### src/rtl/ingress_port_arbiter.sv
// Round-robin merge of four ingress pointer/byte FIFO pairs into one frame-processor stream.
// A port owns the datapath for a whole frame: pointer offer, length capture, byte transfer, drain.
module ingress_port_arbiter #(
  parameter int unsigned NUM_PORTS = 4,
  parameter int unsigned LEN_W     = 11
) (
  input  logic                    clk,
  input  logic                    rst,
  input  logic [NUM_PORTS-1:0]    port_en,
  input  logic [NUM_PORTS-1:0]    up_ptr_empty,
  input  logic [16*NUM_PORTS-1:0] up_ptr_dout,
  output logic [NUM_PORTS-1:0]    up_ptr_rd,
  input  logic [8*NUM_PORTS-1:0]  up_data_dout,
  output logic [NUM_PORTS-1:0]    up_data_rd,
  output logic                    ptr_sfifo_empty,
  output logic [15:0]             ptr_sfifo_dout,
  input  logic                    ptr_sfifo_rd,
  input  logic                    sfifo_rd,
  output logic [7:0]              sfifo_dout,
  output logic [NUM_PORTS-1:0]    grant,
  output logic                    busy
);

  localparam int unsigned IDX_W = (NUM_PORTS > 1) ? $clog2(NUM_PORTS) : 1;

  localparam logic [4:0] IDLE  = 5'b00001;
  localparam logic [4:0] OFFER = 5'b00010;
  localparam logic [4:0] LEN   = 5'b00100;
  localparam logic [4:0] XFER  = 5'b01000;
  localparam logic [4:0] DRAIN = 5'b10000;

  logic [4:0]           state_q, state_d;
  logic [NUM_PORTS-1:0] grant_q, grant_d;
  logic [IDX_W-1:0]     rr_q, rr_d;
  logic [LEN_W-1:0]     len_q, len_d;
  logic [LEN_W-1:0]     cnt_q, cnt_d;

  logic [NUM_PORTS-1:0] req;
  logic                 pick_valid;
  logic [IDX_W-1:0]     pick_idx;
  logic [IDX_W-1:0]     cand;
  logic [IDX_W-1:0]     grant_idx;
  logic [15:0]          ptr_mux;
  logic [7:0]           byte_mux;
  logic [LEN_W-1:0]     cap_len;

  // First requesting port at or above rr_q, wrapping modulo NUM_PORTS.
  always_comb begin
    req        = port_en & ~up_ptr_empty;
    pick_valid = 1'b0;
    pick_idx   = '0;
    cand       = '0;
    for (int unsigned k = 0; k < NUM_PORTS; k++) begin
      cand = IDX_W'((32'(rr_q) + k) % NUM_PORTS);
      if (!pick_valid && req[cand]) begin
        pick_valid = 1'b1;
        pick_idx   = cand;
      end
    end
  end

  // Grant is one-hot, so OR-ing the selected lanes forms the mux; all zero when idle.
  always_comb begin
    grant_idx = '0;
    ptr_mux   = '0;
    byte_mux  = '0;
    for (int i = 0; i < int'(NUM_PORTS); i++) begin
      if (grant_q[i]) begin
        grant_idx = IDX_W'(i);
        ptr_mux   = ptr_mux | up_ptr_dout[16*i +: 16];
        byte_mux  = byte_mux | up_data_dout[8*i +: 8];
      end
    end
  end

  assign cap_len = ptr_mux[LEN_W-1:0];

  always_comb begin
    state_d = state_q;
    grant_d = grant_q;
    rr_d    = rr_q;
    len_d   = len_q;
    cnt_d   = cnt_q;
    unique case (state_q)
      IDLE: begin
        if (pick_valid) begin
          grant_d           = '0;
          grant_d[pick_idx] = 1'b1;
          state_d           = OFFER;
        end
      end
      OFFER: begin
        // Granted port going empty here is an upstream fault; keep offering regardless.
        if (ptr_sfifo_rd) begin
          state_d = LEN;
        end
      end
      LEN: begin
        len_d   = cap_len;
        cnt_d   = '0;
        state_d = (cap_len == '0) ? DRAIN : XFER;
      end
      XFER: begin
        if (sfifo_rd) begin
          cnt_d = cnt_q + 1'b1;
          if (cnt_d == len_q) begin
            state_d = DRAIN;
          end
        end
      end
      DRAIN: begin
        grant_d = '0;
        rr_d    = grant_idx + 1'b1;
        state_d = IDLE;
      end
      default: begin
        grant_d = '0;
        state_d = IDLE;
      end
    endcase
  end

  always_ff @(posedge clk or posedge rst) begin
    if (rst) begin
      state_q <= IDLE;
      grant_q <= '0;
      rr_q    <= '0;
      len_q   <= '0;
      cnt_q   <= '0;
    end else begin
      state_q <= state_d;
      grant_q <= grant_d;
      rr_q    <= rr_d;
      len_q   <= len_d;
      cnt_q   <= cnt_d;
    end
  end

  // Outputs derive only from registered state so reset clears them without a clock.
  always_comb begin
    grant           = grant_q;
    busy            = (state_q != IDLE);
    ptr_sfifo_empty = (state_q != OFFER);
    ptr_sfifo_dout  = ptr_mux;
    sfifo_dout      = byte_mux;
    up_ptr_rd       = grant_q & {NUM_PORTS{(state_q == OFFER) && ptr_sfifo_rd}};
    up_data_rd      = grant_q & {NUM_PORTS{(state_q == XFER) && sfifo_rd}};
  end

endmodule

### config.mk
export PLATFORM = ihp-sg13g2
export DESIGN_NAME = ingress_port_arbiter
export DESIGN_NICKNAME = d
export VERILOG_FILES = /design/src/rtl/ingress_port_arbiter.sv
export SDC_FILE = /design/constraint.sdc
export NUM_CORES = 1
export LEC_CHECK = 0
export BUFFER_PORTS_ARGS = -buffer_cell sg13g2_buf_2
export CAP_MARGIN = 20
export CORE_ASPECT_RATIO = 1.75
export CORE_UTILIZATION = 52
export CTS_BUF_LIST = sg13g2_buf_8 sg13g2_buf_16
export CTS_CLUSTER_SIZE = 6
export DETAILED_ROUTE_END_ITERATION = 10
export PLACE_DENSITY_LB_ADDON = 0.2
export SETUP_SLACK_MARGIN = 0.1
export SKIP_LAST_GASP = 1
export SYNTH_ARGS = -nofsm -noshare
export SYNTH_HDL_FRONTEND = slang
export SYNTH_SLANG_ARGS = --single-unit
### constraint.sdc
create_clock -name clk -period 2.8 [get_ports clk]
set_input_delay 0.42 -clock clk [delete_from_list [all_inputs] [get_ports clk]]
set_output_delay 0.42 -clock clk [all_outputs]
set_load 0.05 [all_outputs]
## Word level (Yosys, flattened, before mapping)

Index checks and enable logic that the tools add are counted.

| storage, ports and cells | value |
|---|---|
| register bits after elaboration | 33 |
| word-level logic and storage cells | 93 |

| cells by class | value |
|---|---|
| add/sub/neg operators | 5 |
| $lt $le $gt $ge | 6 |
| equality and inequality tests | 12 |
| mux-type cells | 39 |
| bitwise gates (word level) | 11 |
| reductions and logical operators | 15 |

Operators with widths:

| operator | number |
|---|---|
| $mux W16 | 4 |
| $or A16 B16 Y16 | 3 |
| $mux W8 | 4 |
| $mux W5 | 5 |
| $or A8 B8 Y8 | 3 |
| $pmux W11 S2 | 1 |
| $pmux W5 S4 | 1 |
| $lt A2 B3 Y1 const B | 5 |
| $and A4 B4 Y4 | 3 |
| $mux W2 | 6 |
| $add A11 B1 Y11 const B | 1 |
| $eq A11 B11 Y1 | 1 |
| $logic_not A11 Y1 | 1 |
| $mux W11 | 1 |
| $mux W1 | 10 |
| $bmux W1 S2 | 4 |
| $ne A2 B2 Y1 const B | 4 |
| $pmux W4 S2 | 1 |
| $logic_and A1 B1 Y1 | 6 |
| $eq A5 B1 Y1 const B | 1 |
| $eq A5 B2 Y1 const B | 1 |
| $eq A5 B3 Y1 const B | 1 |
| $eq A5 B4 Y1 const B | 1 |
| $eq A5 B5 Y1 const B | 1 |
| other kinds (14) | 19 |

## Longest topological paths before layout

Gate-level depths: netlist (run 1).

| depth | value |
|---|---|
| word-level depth | 20 |
| mapped depth | 9 |

## Least setup slack after synthesis (run 1)

OpenSTA, ideal clock, no wires.

| timing | value |
|---|---|
| kind | register to output |
| from | register cnt_q[3] (netlist name) |
| to | output up_ptr_rd[0] |
| data arrival time | 1.539 ns |
| data required time | 2.380 ns |
| slack | 0.841 ns |
| cell stages (with the launch flop) | 10 |
| cell sequence | dfrbpq_1 -> buf_16 -> and4_1 -> and4_1 -> buf_8 -> mux2_1 -> a22oi_1 -> nand4_1 -> buf_4 -> a21oi_1 |

RTL lines:

| item | RTL line | RTL |
|---|---|---|
| to (decl) | 12 | `output logic [NUM_PORTS-1:0] up_ptr_rd,` |

==> results of run 1 <==
[cells in the final DEF, fill, tap and decap left out, types with 3 or more instances in the layout]
cell,netlist,final
a21o_1,6,6
nand3b_1,6,6
nor2b_1,6,6
nand4_1,4,4
buf_1,17,28
nand2_1,45,45
and2_1,5,5
o21ai_1,27,27
xnor2_1,4,4
buf_8,2,9
inv_1,13,20
xor2_1,5,5
nand3_1,7,7
nor4_1,4,4
and4_1,3,3
dfrbpq_1,33,33
buf_2,1,145
a21oi_1,19,19
mux2_1,13,13
a22oi_1,51,51
nand2b_1,12,12
nor3_1,6,6
nor2_1,21,21
[worst paths after layout]
| kind | slack, ns | to | cells past startpoint |
|---|---|---|---|
| max | 0.45 | up_ptr_rd[0] | 7 |
| min | 0.31 | cnt_q[10] | 1 |
| max reg2reg | 1.04 | state_q[3] | 6 |
| min reg2reg | 0.31 | cnt_q[10] | 1 |
| max in group asynchronous | 1.74 | len_q[2] | 4 |
| min in group asynchronous | 0.57 | cnt_q[6] | 2 |
[stage by stage]
step	total power [mW]	hold WS, ns	setup slack (ns)	cells	instance area, um^2
2_1_floorplan	1.65	0.283	0.841	320	4470
3_3_place_gp	1.98	0.295	0.758	471	5740
3_5_place_dp	2.00	0.308	0.663	471	5740
4_1_cts	2.39	0.316	0.484	487	5990
5_1_grt	2.52	0.338	0.343	487	5990
6_report	2.39	0.310	0.446	487	5990
[kinds of logic (layout without fill, tap and decap cells)]
logic type / after synthesis / after routing
AO/OA/AOI/OAI: 104 / 104
multiplexers: 13 / 13
AND/OR/NAND/NOR: 126 / 126
buffers and inverters: 35 / 202
XOR/XNOR: 9 / 9
flip-flops: 33 / 33
[sequential cells by signal, indices dropped and copies added (netlist names)]
name,flops
rr_q,2
cnt_q,11
len_q,11
grant,4
state_q,5
[power breakdown]
group	internal, mW	switching (mW)
registers	0.809	0.0720
clock network	0.243	0.140
logic	0.382	0.742
[routing by layer]
| layer | up-vias | track usage, % |
|---|---|---|
| Metal2 | 1410 | 33.2 |
| Metal4 | 2 | 0.178 |
| Metal5 | - | 0 |
| Metal3 | 165 | 15.9 |
| Metal1 | 1515 | - |
[critical path, delay by kind of cell, from the launching register on]
family | cells | cell delay [ns]
AOI/OAI and AO/OA | 2 | 0.28
and+or+nand+nor | 3 | 0.85
buffers and inverters | 1 | 0.18
muxes | 1 | 0.19
DFF | 1 | 0.26
[cell type report]
type,count,area (um^2),share of cell area (%)
inverter,13,70.8,1.18
timing repair buffer,173,1520,25.3
sequential,33,1620,27.0
clock inverter,7,38.1,0.636
multi-input combinational,252,2540,42.3
clock buffer,9,212,3.54
[cells in the mapped netlist]
| cell type | number | area (um^2) |
|---|---|---|
| buf_4 | 1 | 14.5 |
| a221oi_1 | 1 | 14.5 |
| nor4_2 | 1 | 21.8 |
| nand3b_1 | 6 | 76.2 |
| buf_8 | 2 | 47.2 |
| a21oi_1 | 19 | 172 |
| inv_1 | 13 | 70.8 |
| dfrbpq_1 | 33 | 1620 |
| nand2_1 | 45 | 327 |
| and3_1 | 2 | 25.4 |
| a22oi_1 | 51 | 553 |
| o21ai_1 | 27 | 245 |
| or4_1 | 1 | 14.5 |
| or3_1 | 2 | 25.4 |
| nor4_1 | 4 | 43.5 |
| or2_1 | 1 | 9.07 |
| and2_1 | 5 | 45.4 |
| nand4_1 | 4 | 43.5 |
| xor2_1 | 5 | 72.6 |
| nor2_1 | 21 | 152 |
| buf_1 | 17 | 123 |
| nor2b_1 | 6 | 54.4 |
| mux2_1 | 13 | 236 |
| nand2b_1 | 12 | 109 |
| nand3_1 | 7 | 63.5 |
| a21o_1 | 6 | 76.2 |
| buf_2 | 1 | 9.07 |
| nor3_1 | 6 | 54.4 |
| xnor2_1 | 4 | 58.1 |
| buf_16 | 1 | 45.4 |
| and4_1 | 3 | 43.5 |
==> flow_metrics.env, run 1 <==
export IMPL_syn_inst=320
export IMPL_hp_start="cnt_q[10]"
export IMPL_cts_root_buf="buf_8"
export IMPL_dp_hpwl_um=11500
export IMPL_grt_overflow_total=0
export IMPL_required_ns=2.38
export IMPL_post_route_util_pct=71.2
export IMPL_slew_headroom_pct=82.5
export IMPL_endpoint_kind="primary output"
export IMPL_dr_pass1_iters=5
export IMPL_ys_seq_elements=33
export IMPL_leakage_nw=183
export IMPL_ys_types=31
export IMPL_crit_top_cell="and4_1"
export IMPL_path_clk_slew_ns=0.03
export IMPL_syn_to_final_growth_pct=34.3
export IMPL_period_share_pct=84.1
export IMPL_syn_avg_cell_area_um2=14.0
export IMPL_numCtsBuffers=9
export IMPL_start_util_pct=53.0
export IMPL_powerDensity_nw_per_um2=398
export IMPL_cts_sinks=33
export IMPL_row_count=32
export IMPL_highest_layer="Metal5"
export IMPL_synth_comb_area_leader="simple AND/OR/NAND/NOR gates"
export IMPL_core_area_um2=8420
export IMPL_synth_compound_area_share_pct=23.8
export IMPL_yosys_warnings=1
export IMPL_h_tree_depth=3
export IMPL_fillers=447
export IMPL_antenna_cells_inserted=0
export IMPL_yosysSeqAreaShare_pct=36.2
export IMPL_metal3_length_um=5450
export IMPL_port_buffers=145
export IMPL_track_usage_pct=11.8
export IMPL_gp_congestion=0.643
export IMPL_slowest_delay_ns=0.37
export IMPL_synthMuxAreaShare_pct=5.28
export IMPL_metal4_length_um=906
export IMPL_synth_fp_nets=428
export IMPL_cap_violations=0
export IMPL_cts_hold_buf=0
export IMPL_fin_worst_skew_ns=0.00374
export IMPL_synth_area_um2=4470
export IMPL_die_h_um=158
export IMPL_dieArea_um2=16600
export IMPL_cts_resized=0
export IMPL_clk_latency_ns=0.17
export IMPL_num_vias=3092
export IMPL_tap_cells=0
export IMPL_synth_xor_area_share_pct=2.93
export IMPL_drc=0
export IMPL_post_synth_and_or_nand_nor_area_fraction_pct=24.8
export IMPL_reg2reg_from="cnt_q[1]"
export IMPL_detail_route_antenna_nets=0
export IMPL_fin_tns_setup_ns=0
export IMPL_worst_path_max_delay_cell="nand4_1"
export IMPL_fin_crit_ns=2.35
export IMPL_cts_setup_buffers=0
export IMPL_worst_slew_pin_slew_ns=0.439
export IMPL_vdd_drop_max_mv=4.07
export IMPL_top_level_ports=146
export IMPL_rsz0062_at_grt="false"
export IMPL_antenna_found_initial=0
export IMPL_drtIter0Drc=220
export IMPL_cp_start_kind="flip-flop"
export IMPL_drive_above_1_share_pct=31.8
export IMPL_status="completed"
export IMPL_wl_metal2_um=7280
export IMPL_finalHoldViolCount=0
export IMPL_cp_data_arrival_time_ns=1.93
export IMPL_drt_total_wl_um=13600
export IMPL_critPathLaunch="cnt_q[1]"
export IMPL_grt_max_degree=9
export IMPL_finalSetupViolations=0
export IMPL_worstSetupPathType="reg -> out"
export IMPL_wl_per_cell_um=28.0
export IMPL_fmax_mhz=425
export IMPL_cts_max_path_buffers=2
export IMPL_grt_pass1_vias=2977
export IMPL_cp_cell_sequence="and4_1 > and4_1 > mux2_1 > a22oi_1 > nand4_1 > a21oi_1 > buf_2"
export IMPL_hold_path_class="reg -> reg"
export IMPL_critPathMaxFanout=7
export IMPL_fin_nets=590
export IMPL_cts_tree="built"
export IMPL_post_drt_via_cell_ratio=6.35
export IMPL_drv_fanout=0
export IMPL_fp_dieW_um=105
export IMPL_grt_first_pass_wirelength_um=20600
export IMPL_slew_violations=0
Power figures use the tool's default switching activity.
==> run 2, diff against run 1 <==
CORE_UTILIZATION = 43   (was 52)
clock period = 2.1 ns   (was 2.8 ns; I/O delays follow)
==> flow_metrics.env, run 2 (synthesis gave the netlist of run 1 again) <==
export IMPL_status="completed"
export IMPL_cts_root_buf="buf_8"
export IMPL_fmax_mhz=529
export IMPL_powerDensity_nw_per_um2=522
export IMPL_rsz0062_at_grt="false"
export IMPL_core_area_um2=10100
export IMPL_clk_latency_ns=0.17
export IMPL_dr_pass1_iters=4
export IMPL_cp_num_buf_inv=2
export IMPL_cts_max_path_buffers=2
export IMPL_metal4_length_um=833
export IMPL_numCtsBuffers=9
export IMPL_cp_data_arrival_time_ns=1.57
export IMPL_row_count=35
export IMPL_drc=0
export IMPL_critPathMaxFanout=5
export IMPL_slew_headroom_pct=89.2
export IMPL_gp_congestion=0.633
export IMPL_dp_cells=474
export IMPL_dieArea_um2=19000
export IMPL_cts_tree="built"
export IMPL_grt_first_pass_wirelength_um=20500
export IMPL_dp_hpwl_um=11500
export IMPL_cp_cell_sequence="and4_1 > and4_2 > mux2_1 > a22oi_1 > nand4_1 > buf_4 > a21oi_1 > buf_2"
export IMPL_final_common_cell="buf_2"
export IMPL_die_h_um=170
export IMPL_start_util_pct=44.2
export IMPL_hold_path_class="reg -> reg"
export IMPL_hold_worst_slack_ns=0.307
export IMPL_h_tree_depth=3
export IMPL_grt_pass1_vias=2933
export IMPL_reg_top3="cnt_q: 11 flops, len_q: 11 flops, state_q: 5 flops"
export IMPL_port_buffers=145
export IMPL_drive_above_1_share_pct=32.4
export IMPL_metal3_length_um=5310
export IMPL_highest_layer="Metal4"
export IMPL_wl_per_cell_um=27.3
export IMPL_fin_nets=600
export IMPL_fin_tns_setup_ns=0
export IMPL_cp_start_kind="flip-flop"
export IMPL_final_cell_mix="145 x buf_2, 51 x a22oi_1, 45 x nand2_1"
export IMPL_final_cell_count_no_fill=497
export IMPL_path_clk_slew_ns=0.03
export IMPL_cts_hold_buf=0
export IMPL_finalSetupViolations=0
export IMPL_worst_slew_pin_slew_ns=0.272
export IMPL_track_usage_pct=9.97
export IMPL_drv_fanout=0
export IMPL_cpLargestDelayFamily="simple AND/OR/NAND/NOR gates"
export IMPL_antenna_cells_inserted=0
export IMPL_drtIter0Drc=189
export IMPL_antenna_found_initial=0
export IMPL_worst_path_max_delay_cell="and4_2"
export IMPL_grt_overflow_total=0
export IMPL_leakage_nw=287
export IMPL_num_vias=3059
export IMPL_grt_max_degree=9
export IMPL_detail_route_antenna_nets=0
export IMPL_slew_violations=0
export IMPL_wl_metal2_um=7420
export IMPL_fin_worst_skew_ns=0.00318
export IMPL_placed_area_um2=5770
export IMPL_fp_dieW_um=112
export IMPL_endpoint_kind="primary output"
export IMPL_top_level_ports=146
export IMPL_syn_to_final_growth_pct=36.5
export IMPL_slowest_delay_ns=0.23
export IMPL_cts_sinks=33
export IMPL_period_share_pct=89.9
export IMPL_cap_violations=0
export IMPL_required_ns=1.78
export IMPL_tap_cells=0
export IMPL_drt_total_wl_um=13600
export IMPL_worstSetupPathType="reg -> out"
export IMPL_finalHoldViolCount=0
export IMPL_stdcell_area_um2=6090
export IMPL_vdd_drop_max_mv=6.16
export IMPL_fin_crit_ns=1.89
export IMPL_post_drt_via_cell_ratio=6.15
export IMPL_finalPower_mw=3.18
## run 2: cell count changes in the layout (fill, tap and decap cells not counted), sizes merged
cell	change
buf	+10
## run 2: stage by stage
step	setup WS [ns]	util (%)
6_report	0.211	60.4
5_1_grt	0.112	60.4
4_1_cts	0.112	59.7
3_5_place_dp	0.185	57.1
3_3_place_gp	0.233	57.1
2_1_floorplan	0.246	-
## run 2: final cells by class
class                   instances  area [um^2]
clock inverters                 7         38.1
inverters                      13         70.8
multi-input cells             252         2540
repair buffers                183         1610
clock buffers                   9          212
flip-flops and latches         33         1620
fillers                       561         4000
## run 2: worst paths after layout
kind                                 from      endpoint  slack, ns  cells past startpoint
worst min-delay path            cnt_q[10]     cnt_q[10]       0.31                      1
max in group asynchronous             rst      len_q[0]       1.10                      4
worst max-delay path             cnt_q[2]  up_ptr_rd[2]       0.21                      8
worst min register to register  cnt_q[10]     cnt_q[10]       0.31                      1
worst max register to register   cnt_q[2]    state_q[3]       0.60                      8
min in group asynchronous             rst       rr_q[0]       0.46                      2
## run 2: worst reg2reg max path, stage delays in order, from the launching register on
cell      delay, ns
dfrbpq_1       0.20
and4_1         0.19
and4_2         0.23
mux2_1         0.17
a22oi_1        0.11
nand4_1        0.15
buf_4          0.12
buf_1          0.09
a21o_1         0.12
## run 2: where the power goes
part	internal, mW	switching, mW
sequential	1.08	0.101
combinational	0.514	0.981
clock	0.324	0.183
total	1.92	1.27
## run 2: what timing repair did
item / CTS / global route
resized for setup: 0 / 7
pin swaps: 1 / 5
setup endpoints to repair: 4 / 4
setup buffers: 1 / 6
## run 2: routing by layer
| metal | vias to the layer above | track usage (%) |
|---|---|---|
| Metal1 | 1533 | - |
| Metal4 | 0 | 0 |
| Metal3 | 140 | 13.6 |
| Metal5 | - | 0 |
| Metal2 | 1386 | 28.0 |
==> run 3, diff against run 2 <==
ABC_AREA = 1   (was unset)
CORE_UTILIZATION = 44   (was 43)
PLACE_DENSITY = 0.79   (was unset)
PLACE_DENSITY_LB_ADDON = unset   (was 0.2)
==> flow_metrics.env, run 3 <==
export IMPL_status="completed"
export IMPL_yosysSeqAreaShare_pct=34.6
export IMPL_antenna_found_initial=0
export IMPL_fin_worst_skew_ns=0.00396
export IMPL_fmax_mhz=589
export IMPL_start_util_pct=45.7
export IMPL_cp_data_arrival_time_ns=1.75
export IMPL_drtIter0Drc=223
export IMPL_synthTopCellsByCount="152 x nand2_1, 58 x inv_1, 37 x nor2_1"
export IMPL_fillers=589
export IMPL_fin_tns_setup_ns=0
export IMPL_hold_path_class="reg -> reg"
export IMPL_cts_tree="built"
export IMPL_slowest_delay_ns=0.25
export IMPL_syn_to_final_growth_pct=35.1
export IMPL_cp_num_buf_inv=0
export IMPL_dr_pass1_iters=4
export IMPL_syn_inst=421
export IMPL_ys_seq_elements=33
export IMPL_cts_setup_buffers=0
export IMPL_port_buffers=145
export IMPL_gp_congestion=0.612
export IMPL_grt_overflow_total=0
export IMPL_synth_fp_nets=529
export IMPL_yosysTopAreaCellShare_pct=34.6
export IMPL_finalHoldViolCount=0
export IMPL_drt_total_wl_um=14200
export IMPL_final_cell_mix="152 x nand2_1, 147 x buf_2, 65 x inv_1"
export IMPL_yosysMostFrequentCell="nand2_1"
export IMPL_synth_area_leaders="dfrbpq_1 35%, nand2_1 24%, o21ai_1 7.0%, inv_1 6.7%, nor2_1 5.7%"
export IMPL_drive_above_1_share_pct=26.8
export IMPL_vdd_drop_max_mv=8.39
export IMPL_reg_top3="cnt_q: 11 flops, len_q: 11 flops, state_q: 5 flops"
export IMPL_dp_hpwl_um=12300
export IMPL_numCtsBuffers=9
export IMPL_reg2reg_from="cnt_q[0]"
export IMPL_hold_depth=2
export IMPL_post_drt_via_cell_ratio=5.63
export IMPL_yosys_area_top_type="dfrbpq_1"
export IMPL_grt_pass1_vias=3162
export IMPL_rr_endpoint="state_q[1]"
export IMPL_metal3_length_um=5540
export IMPL_core_area_um2=10200
export IMPL_grt_max_degree=9
export IMPL_worstSetupPathType="reg -> reg"
export IMPL_slew_headroom_pct=88.4
export IMPL_fin_nets=697
export IMPL_worst_slew_pin_slew_ns=0.290
export IMPL_rsz0062_at_grt="false"
export IMPL_leakage_nw=277
export IMPL_antenna_cells_inserted=0
export IMPL_dieArea_um2=19400
export IMPL_cts_sinks=33
export IMPL_drv_fanout=0
export IMPL_finalSetupViolations=0
export IMPL_clk_latency_ns=0.17
export IMPL_top_level_ports=146
export IMPL_required_ns=2.15
export IMPL_path_clk_slew_ns=0.03
export IMPL_wl_metal2_um=7820
export IMPL_slew_violations=0
export IMPL_final_common_cell="nand2_1"
export IMPL_yosys_warnings=1
export IMPL_ys_types=22
export IMPL_hold_worst_slack_ns=0.304
export IMPL_critPathMaxFanout=8
export IMPL_cp_cell_sequence="nand3_1 > nor3_2 > nand3_1 > nor2_2 > nand3_1 > nand2_1 > nand3_1 > nand2_1 > nand3_1 > nand2_1 > nand2_1 > nand2_1"
export IMPL_worst_path_max_delay_cell="dfrbpq_1"
export IMPL_worst_r2r_setup_slack_ns=0.40
export IMPL_cpLargestDelayFamily="simple AND/OR/NAND/NOR gates"
export IMPL_wl_per_cell_um=23.9
export IMPL_endpoint_kind="flip-flop"
export IMPL_cts_hold_buf=0
export IMPL_num_vias=3347
export IMPL_synth_area_um2=4680
export IMPL_cts_root_buf="buf_8"
export IMPL_reg2reg_depth=12
export IMPL_metal4_length_um=858
export IMPL_h_tree_depth=3
export IMPL_cts_max_path_buffers=2
export IMPL_hp_start="rr_q[0]"
export IMPL_drc=0
export IMPL_detail_route_antenna_nets=0
export IMPL_fin_crit_ns=1.70
export IMPL_cts_resized=0
export IMPL_fp_dieW_um=113
export IMPL_ys_flop_type="dfrbpq_1"
export IMPL_track_usage_pct=10.0
export IMPL_grt_first_pass_wirelength_um=21100
export IMPL_tap_cells=0
export IMPL_holdPathEnd="rr_q[0]"
export IMPL_cp_start_kind="flip-flop"
export IMPL_row_count=35
export IMPL_syn_avg_cell_area_um2=11.1
export IMPL_period_share_pct=80.8
export IMPL_cap_violations=0
export IMPL_die_h_um=171
export IMPL_powerDensity_nw_per_um2=570
-- run 3: changes by cell type in the layout (fill, tap and decap cells not counted), sizes merged, moves of 6 or more --
cell	before	now
nand2	45	153
nand3b	6	0
a21oi	19	9
nand3	7	23
a21o	6	0
a22oi	51	1
inv	20	65
buf	192	180
nor2	21	38
nand4	4	22
mux2	13	0
o21ai	27	36
-- run 3: area by class of cell --
cell class,instances,area [um^2],area share (%)
sequential,33,1620,25.6
inverter,58,316,5.00
clock inverter,7,38.1,0.603
multi-input combinational,316,2630,41.6
clock buffer,9,212,3.36
timing repair buffer,171,1510,23.9
-- run 3: stage by stage --
stage	util, %	instance area, um^2	total power, mW	instances	setup slack [ns]
2_1_floorplan	-	4680	2.49	421	0.265
3_3_place_gp	59.3	6070	3.05	578	0.533
3_5_place_dp	59.3	6070	3.08	578	0.456
4_1_cts	61.8	6320	3.60	594	0.435
5_1_grt	61.8	6320	3.79	594	0.196
6_report	61.8	6320	3.60	594	0.402
-- run 3: cells by family (layout without fill, tap and decap cells) --
family,after synthesis,in the layout,share of synthesized area (%)
AND/OR/NAND/NOR,261,261,44.4
buffers and inverters,72,245,9.27
AO/OA/AOI/OAI,50,50,10.2
flip-flops,33,33,34.6
XOR/XNOR,5,5,1.55
-- run 3: power breakdown --
part           internal, mW  switching (mW)
sequential             1.10           0.101
combinational         0.566            1.32
clock                 0.324           0.190
total                  1.99            1.61
-- run 3: worst register-to-register path: stages (launching register included) --
cell and delay [ns]:
dfrbpq_1 0.25, nand3_1 0.19, nor3_2 0.15, nand3_1 0.20, nor2_2 0.10, nand3_1 0.17
nand2_1 0.09, nand3_1 0.08, nand2_1 0.05, nand3_1 0.14, nand2_1 0.06, nand2_1 0.05
nand2_1 0.03
-- run 3: how the worst max path moves through the flow --
stage | endpoint | startpoint | slack [ns] | depth (start not counted)
3_5_place_dp | state_q[1] | cnt_q[0] | 0.46 | 12
5_1_grt | state_q[1] | cnt_q[0] | 0.20 | 12
2_1_floorplan | state_q[4] | grant[2] | 0.27 | 8
4_1_cts | state_q[1] | cnt_q[0] | 0.43 | 12
6_report | state_q[1] | cnt_q[0] | 0.40 | 12
3_3_place_gp | state_q[1] | cnt_q[0] | 0.53 | 12
-- run 3: routing by layer --
metal	global-route usage, %	vias to the layer above	part of all wire (%)
Metal3	13.9	151	39
Metal4	0.637	0	6.0
Metal2	27.2	1480	55
Metal1	-	1716	-
Metal5	0	-	0
